<file path="src/rtl/fetch_stage.sv">
// Instruction-fetch stage: holds the PC, assembles one- and two-word instructions
// from a combinational instruction memory, and drives the IF/ID pipeline register.
module fetch_stage #(
  parameter int unsigned     PC_W     = 16,
  parameter logic [PC_W-1:0] RESET_PC = '0,
  parameter logic [15:0]     NOP_WORD = 16'hF800
) (
  input  logic            clk,
  input  logic            rst,
  output logic [PC_W-1:0] imem_addr,
  input  logic [15:0]     imem_data,
  input  logic            stall,
  input  logic            flush,
  input  logic [PC_W-1:0] branch_target,
  output logic [15:0]     ifid_instr,
  output logic [15:0]     ifid_imm,
  output logic [PC_W-1:0] ifid_pc,
  output logic            ifid_valid
);

  typedef enum logic [0:0] {StFetch1, StFetch2} state_e;

  state_e          state_q;
  logic [PC_W-1:0] pc_q;
  logic [PC_W-1:0] pc_inc;
  logic [15:0]     hold_q;
  logic [15:0]     instr_q;
  logic [15:0]     imm_q;
  logic [PC_W-1:0] ifid_pc_q;
  logic            valid_q;
  logic            two_word;

  // Natural overflow gives the modulo-2^PC_W wrap at the top address.
  assign pc_inc    = pc_q + PC_W'(1);
  assign imem_addr = pc_q;

  always_comb begin
    two_word = 1'b0;
    unique case (imem_data[15:11])
      5'b00111, 5'b01110, 5'b01111, 5'b10100, 5'b10101: two_word = 1'b1;
      default:                                           two_word = 1'b0;
    endcase
  end

  always_ff @(posedge clk) begin
    if (rst) begin
      pc_q      <= RESET_PC;
      state_q   <= StFetch1;
      hold_q    <= NOP_WORD;
      instr_q   <= NOP_WORD;
      imm_q     <= '0;
      ifid_pc_q <= '0;
      valid_q   <= 1'b0;
    end else if (flush) begin
      // Redirect drops any half-assembled instruction; ifid_pc keeps its last value.
      pc_q    <= branch_target;
      state_q <= StFetch1;
      hold_q  <= NOP_WORD;
      instr_q <= NOP_WORD;
      imm_q   <= '0;
      valid_q <= 1'b0;
    end else if (!stall) begin
      pc_q <= pc_inc;
      unique case (state_q)
        StFetch1: begin
          if (two_word) begin
            hold_q  <= imem_data;
            state_q <= StFetch2;
            instr_q <= NOP_WORD;
            imm_q   <= '0;
            valid_q <= 1'b0;
          end else begin
            instr_q   <= imem_data;
            imm_q     <= '0;
            ifid_pc_q <= pc_inc;
            valid_q   <= 1'b1;
          end
        end
        StFetch2: begin
          // Immediate word is taken verbatim, never opcode-decoded.
          instr_q   <= hold_q;
          imm_q     <= imem_data;
          ifid_pc_q <= pc_inc;
          valid_q   <= 1'b1;
          state_q   <= StFetch1;
        end
        default: state_q <= StFetch1;
      endcase
    end
  end

  assign ifid_instr = instr_q;
  assign ifid_imm   = imm_q;
  assign ifid_pc    = ifid_pc_q;
  assign ifid_valid = valid_q;

endmodule

</file>
<file path="config.mk">
export PLATFORM = ihp-sg13g2
export DESIGN_NAME = fetch_stage
export DESIGN_NICKNAME = d
export VERILOG_FILES = /design/src/rtl/fetch_stage.sv
export SDC_FILE = /design/constraint.sdc
export NUM_CORES = 1
export LEC_CHECK = 0
export ABC_AREA = 1
export BUFFER_PORTS_ARGS = -buffer_cell sg13g2_buf_2
export CORE_UTILIZATION = 50
export CTS_CLUSTER_DIAMETER = 100
export DETAILED_ROUTE_END_ITERATION = 8
export HOLD_SLACK_MARGIN = 0.03
export PLACE_DENSITY = 0.78
export SYNTH_ARGS = -nofsm -noshare
export SYNTH_HDL_FRONTEND = slang
export SYNTH_SLANG_ARGS = --single-unit
</file>
<file path="constraint.sdc">
create_clock -name clk -period 1.75 [get_ports clk]
set_input_delay 0 -clock clk [delete_from_list [all_inputs] [get_ports clk]]
set_output_delay 0 -clock clk [all_outputs]
set_load 0.005 [all_outputs]
</file>
==> results of run 1 <==
## flip-flops by register name, summed over array words and instances (netlist names)
signal,flops
ifid_valid,1
hold_q,16
state_q,1
ifid_imm,16
imem_addr,16
ifid_instr,16
ifid_pc,16
## per-layer routing
layer   routed length [µm]  vias up  global-route usage, %
Metal1                   -     1962                      -
Metal2                8750     1733                   25.4
Metal3                6210      156                   13.2
Metal4                1070        7                   1.08
Metal5                  17        -                      0
## stage by stage
step,hold slack (ns),setup TNS [ns],power (mW),util [%]
after detailed placement,0.207,0,2.91,64.2
final,0.244,0,4.16,72.4
after floorplan,0.114,0,2.78,-
after global placement,0.201,0,2.90,64.2
after CTS,0.236,0,4.16,72.1
after global routing,0.245,-0.0169,4.30,72.4
## placed cells by master, fill, tap and decap left out, types with 28 or more instances in the layout
cell / netlist / layout
inv_1: 53 / 67
nor2_1: 70 / 70
nand2_1: 50 / 50
buf_2: 0 / 101
buf_1: 24 / 37
dlygate4sd3_1: 0 / 36
dfrbpq_1: 82 / 80
a22oi_1: 36 / 36
o21ai_1: 28 / 28
tiehi: 1 / 82
a21oi_1: 63 / 63
## report_power, final
part	internal [mW]	switching [mW]
logic	0.144	0.185
clock network	0.713	0.501
registers	2.58	0.0295
total	3.44	0.716
## cells in the mapped netlist
cell	instances
nor2_1	70
nand4_1	2
nor2b_1	1
inv_1	53
tiehi	1
a21oi_1	63
xnor2_1	2
o21ai_1	28
and2_1	1
nand2_1	50
nor2_2	2
nand2_2	1
inv_2	1
nand3_1	13
a21o_1	2
a221oi_1	2
nor3_1	3
a22oi_1	36
buf_1	24
dfrbpq_1	82
nor3_2	3
nand2b_1	1
## tightest hold or removal path, cell delays in order
cell and delay, ns:
dlygate4sd3_1 0.36, buf_2 0.08, a22oi_1 0.07, nor2_1 0.04
## cell type report
class	count	area share, %
clock inverters	14	0.793
clock buffers	17	4.08
tie cells	82	6.19
repair buffers	175	18.6
multi-input cells	280	25.5
flip-flops and latches	82	41.8
inverters	54	3.08
## cell families (layout without fill, tap and decap cells)
kind of cell	after synthesis	after routing	share of synthesized area (%)
DFF	82	82	57.9
and+or+nand+nor	147	147	16.5
AOI/OAI and AO/OA	131	131	18.3
buffers and inverters	78	260	6.77
xor gates and xnor gates	2	2	0.418
other	1	82	0.105
## repair_timing
item,4_1_cts,5_1_grt
setup buffers,0,4
endpoints found under the hold margin,74,0
setup endpoints to repair,0,6
hold buffers,36,0
gates resized for setup,0,2
## worst paths after layout
kind                                     from            to  slack [ns]  cells past startpoint
worst max register to register   imem_addr[0]   ifid_pc[15]        0.11                     12
worst min-delay path            imem_data[14]  ifid_imm[14]        0.24                      4
worst min register to register      hold_q[3]     hold_q[3]        0.29                      2
worst max-delay path             imem_addr[0]   ifid_pc[15]        0.11                     12
==> flow_summary.json, run 1 <==
{
  "violations": "fanout limit",
  "clock_path_buffers": 2,
  "ys_ff_latch": 82,
  "cts_tree": "built",
  "multi_input_area_um2": 2450,
  "cp-end-kind": "register",
  "grt_pass1_vias": 3888,
  "synth.top_cell.area_share_pct": 57.9,
  "yosys.area.top_type": "dfrbpq_1",
  "die_w_um": 153,
  "worstSkewPairLatency_ns": 0.33,
  "post_drt_wl_per_cell_um": 22.8,
  "clk_pin_slew_worst_paths_ns": 0.03,
  "cts_num_sinks": 82,
  "tightestPinTransition_ns": 0.476,
  "globalplace.congestion": 0.496,
  "core-area_um2": 13300,
  "num_vias": 3858,
  "start_util_pct": 52.3,
  "gr-total-overflow": 0,
  "die_y_um": 153,
  "setup_ws_ns": 0.112,
  "p_leak_nw": 289,
  "worstPathMaxFanout": 5,
  "area_delta_synth_final_pct": 38.5,
  "critPathArrivalTime_ns": 1.85,
  "drv_fanout": 1,
  "criticalPathCategory": "reg -> reg",
  "relSlewSlack_pct": 81.0,
  "diodes": 0,
  "synth_cells": 441,
  "track_usage_pct": 9.51,
  "drc": 0,
  "pin_count": 101,
  "root_buffer": "buf_4",
  "crit_top_cell": "nand2_1",
  "post_dp_cell_area_um2": 8520,
  "hold_viol": 0,
  "required_ns": 1.96,
  "post_drt_via_cell_ratio": 5.48,
  "syn_area_um2": 6940,
  "synthTopCellsByArea": "dfrbpq_1, a21oi_1, nor2_1",
  "place_inst": 633,
  "ys_types": 22,
  "grt_max_degree": 17,
  "fp.dieArea_um2": 23400,
  "setup_viol": 0,
  "seqCellArea_um2": 4020,
  "hold_path_class": "in -> reg",
  "cpLargestDelayFamily": "simple AND/OR/NAND/NOR gates",
  "ant_nets": 0,
  "nFillCells": 612,
  "numCtsBuffers": 17,
  "syn_area_per_cell_um2": 15.7,
  "worst-path-buf-inv": 1,
  "min_period_over_period_pct": 93.6,
  "cpPeakStageDelay_ns": 0.22,
  "std_cell_rows": 30,
  "first_iter_violations": 236,
  "dp_hpwl_mm": 11.8,
  "period_minus_slack_ns": 1.64,
  "outcome": "finished with violations",
  "antenna_found_initial": 0,
  "dr.pass1.iters": 5,
  "max_freq_mhz": 611,
  "fin_area_um2": 9610,
  "h-tree-depth": 4,
  "grt_pass1_wl_mm": 25.4,
  "layout-drive-gt1-share_pct": 18.2,
  "port_buffers": 100,
  "yosys_warnings": 1,
  "drt-total-wl_mm": 16.0,
  "finClkSkew_ns": 0.00603,
  "cap_violations": 0,
  "path_cells": "nand2_2, nor3_2, nand4_1, nor3_2, nand4_1, buf_2, nor2_2, nand3_1, nand2_1, nand2_1, nand2_1, a21oi_1",
  "dp_slack_ns": 0.0813,
  "fin_cells": 704,
  "cp_slowest_cell": "dfrbpq_2",
  "synth-seq-area-share_pct": 57.9,
  "n_tap_cell": 0,
  "drv_slew": 0,
  "worst_setup_path_start_kind": "register",
  "vdd_ir_drop_max_v": 0.00941,
  "nets": 728,
  "powerDensity_nw_per_um2": 432
}
(Power assumes the default switching activity.)
==> run 2: changes to the inputs <==
BUFFER_PORTS_ARGS = default   (was -buffer_cell sg13g2_buf_2)
CORE_ASPECT_RATIO = 2   (was default)
DONT_BUFFER_PORTS = 1   (was default)
PLACE_DENSITY = 0.69   (was 0.78)
==> run 2 against run 1 <==
Compared with the run above:
- the flow still finishes with violations (fanout limit)
- clock skew up 0.0025 ns
- count of clock-buffer cells in the layout unchanged
- first-iteration DRC count down 8.1%
- sequential share of layout area up 1.0 points
- global-route usage down 0.098 points
- power up 18%
- combinational power down 16%
- critical path depth up 1
- maximum frequency up 1.9%
==> flow_summary.json, run 2 (same netlist as run 1, synthesis figures left out) <==
{
  "globalplace.congestion": 0.510,
  "cpPeakStageDelay_ns": 0.41,
  "core-area_um2": 13500,
  "p_leak_nw": 325,
  "post_drt_via_cell_ratio": 5.53,
  "die_y_um": 202,
  "switchingPower_mw": 0.815,
  "cpLargestDelayFamily": "buffers and inverters",
  "path_cells": "dlygate4sd3_1, inv_1, nand2_1, nand3_1, nand2b_1, nand3_1, nand2_1, dlygate4sd3_1, nor2_2, buf_2, buf_2, o21ai_1, a21oi_1",
  "fin_cells": 624,
  "hold_path_class": "in -> reg",
  "sequentialPowerShare_pct": 53.5,
  "place_inst": 525,
  "min_period_over_period_pct": 91.8,
  "wl_metal3_mm": 5.93,
  "critPathArrivalTime_ns": 1.78,
  "gr-total-overflow": 0,
  "dp_hpwl_mm": 11.4,
  "worstSkewPairLatency_ns": 0.30,
  "track_usage_pct": 9.41,
  "worst-path-buf-inv": 5,
  "drv_slew": 0,
  "die_w_um": 118,
  "seqCellArea_um2": 4020,
  "worstPathMaxFanout": 8,
  "cts_tree": "built",
  "diodes": 0,
  "vdd_ir_drop_max_v": 0.00588,
  "dr.pass1.iters": 5,
  "antenna_found_initial": 0,
  "wl_metal2_mm": 9.35,
  "multi_input_area_um2": 2450,
  "grt_pass1_wl_mm": 24.4,
  "violations": "fanout limit",
  "std_cell_rows": 43,
  "root_buffer": "buf_8",
  "num_vias": 3448,
  "internal_power_mw": 4.09,
  "worst_setup_path_start_kind": "input port",
  "drt-total-wl_mm": 16.1,
  "criticalPathCategory": "in -> reg",
  "outcome": "finished with violations",
  "cp_slowest_cell": "dlygate4sd3_1",
  "area_delta_synth_final_pct": 35.0,
  "clkPwrFrac_pct": 40.9,
  "comb_power_share_pct": 5.6,
  "setup_viol": 0,
  "numCtsBuffers": 17,
  "drv_fanout": 1,
  "period_minus_slack_ns": 1.61,
  "fin_util_pct": 69.4,
  "finClkSkew_ns": 0.00853,
  "grt_pass1_vias": 3412,
  "cap_violations": 0,
  "pin_count": 101,
  "port_buffers": 0,
  "cts_num_sinks": 82,
  "powerDensity_nw_per_um2": 523,
  "cp-end-kind": "register",
  "required_ns": 1.92,
  "grt_max_degree": 27,
  "wl_metal4_um": 812,
  "first_iter_violations": 217,
  "fp.dieArea_um2": 23900,
  "tightestPinTransition_ns": 0.288,
  "max_freq_mhz": 623,
  "hold_slack_ns": 0.0606,
  "mostFrequentLayoutCells": "dfrbpq_1, tiehi, nor2_1",
  "post_drt_wl_per_cell_um": 25.8,
  "ant_nets": 0,
  "clock_path_buffers": 2,
  "h-tree-depth": 4,
  "p_sw_share_pct": 16.6,
  "layout-drive-gt1-share_pct": 4.65,
  "nets": 648,
  "relSlewSlack_pct": 88.5,
  "drc": 0,
  "start_util_pct": 51.4,
  "hold_viol": 0,
  "nFillCells": 625,
  "n_tap_cell": 0,
  "clk_pin_slew_worst_paths_ns": 0.03
}
==> run 2: cell types whose count changed in the layout (fill, tap and decap cells not counted), moves of 2 or more <==
cell           change
dlygate4sd3_1     +17
dfrbpq_1           +2
buf_2             -97
buf_8             -15
buf_16            +16
dfrbpq_2           -2
==> run 2: path summary, 6_finish.rpt <==
path	start	endpoint	slack (ns)	cells past startpoint
setup / recovery	imem_data[14]	ifid_pc[9]	0.14	13
hold / removal	stall	imem_addr[1]	0.06	5
setup reg to reg	imem_addr[0]	imem_addr[15]	0.16	11
hold reg to reg	hold_q[7]	hold_q[7]	0.29	2
==> run 2: area by class of cell <==
cell class,count,area share (%)
Clock inverter,14,0.813
Inverter,54,3.16
Multi-Input combinational cell,280,26.1
Clock buffer,17,7.99
Tie cell,82,6.35
Sequential cell,82,42.9
Timing Repair Buffer,95,12.7
==> run 2: power by group through the flow <==
stage,Sequential [mW],Clock (mW),Combinational [mW]
after CTS,2.63,2.03,0.261
after detailed placement,2.65,0,0.173
after global routing,2.63,2.12,0.309
after global placement,2.65,0,0.167
after floorplan,2.63,0,0.147
final,2.63,2.00,0.275
==> run 2: worst min-delay path, cell delays in order <==
cell	delay [ns]
nor2_1	0.09
inv_1	0.07
nor3_1	0.06
a221oi_1	0.06
nor2_1	0.04
==> run 2: per-stage QoR <==
stage / worst slack [ns] / total power, mW / TNS, ns / instance area (µm²)
floorplan: 0.304 / 2.78 / 0 / 7530
global placement: 0.188 / 2.82 / 0 / 7550
detailed placement: 0.151 / 2.82 / 0 / 7550
CTS: 0.0292 / 4.92 / 0 / 9260
global route: -0.0255 / 5.06 / -0.0367 / 9370
finish: 0.144 / 4.91 / 0 / 9370
==> run 2: metal layers <==
layer / part of all wire, % / track usage, %
Metal2: 58 / 27.2
Metal3: 37 / 12.0
Metal4: 5.0 / 0.0575
Metal5: 0 / 0
==> run 2: what timing repair did <==
action | CTS | global route
hold endpoints to repair | 81 | 0
setup buffers | 0 | 4
hold buffers | 54 | 0
setup endpoints to repair | 0 | 40
resized for setup | 0 | 5
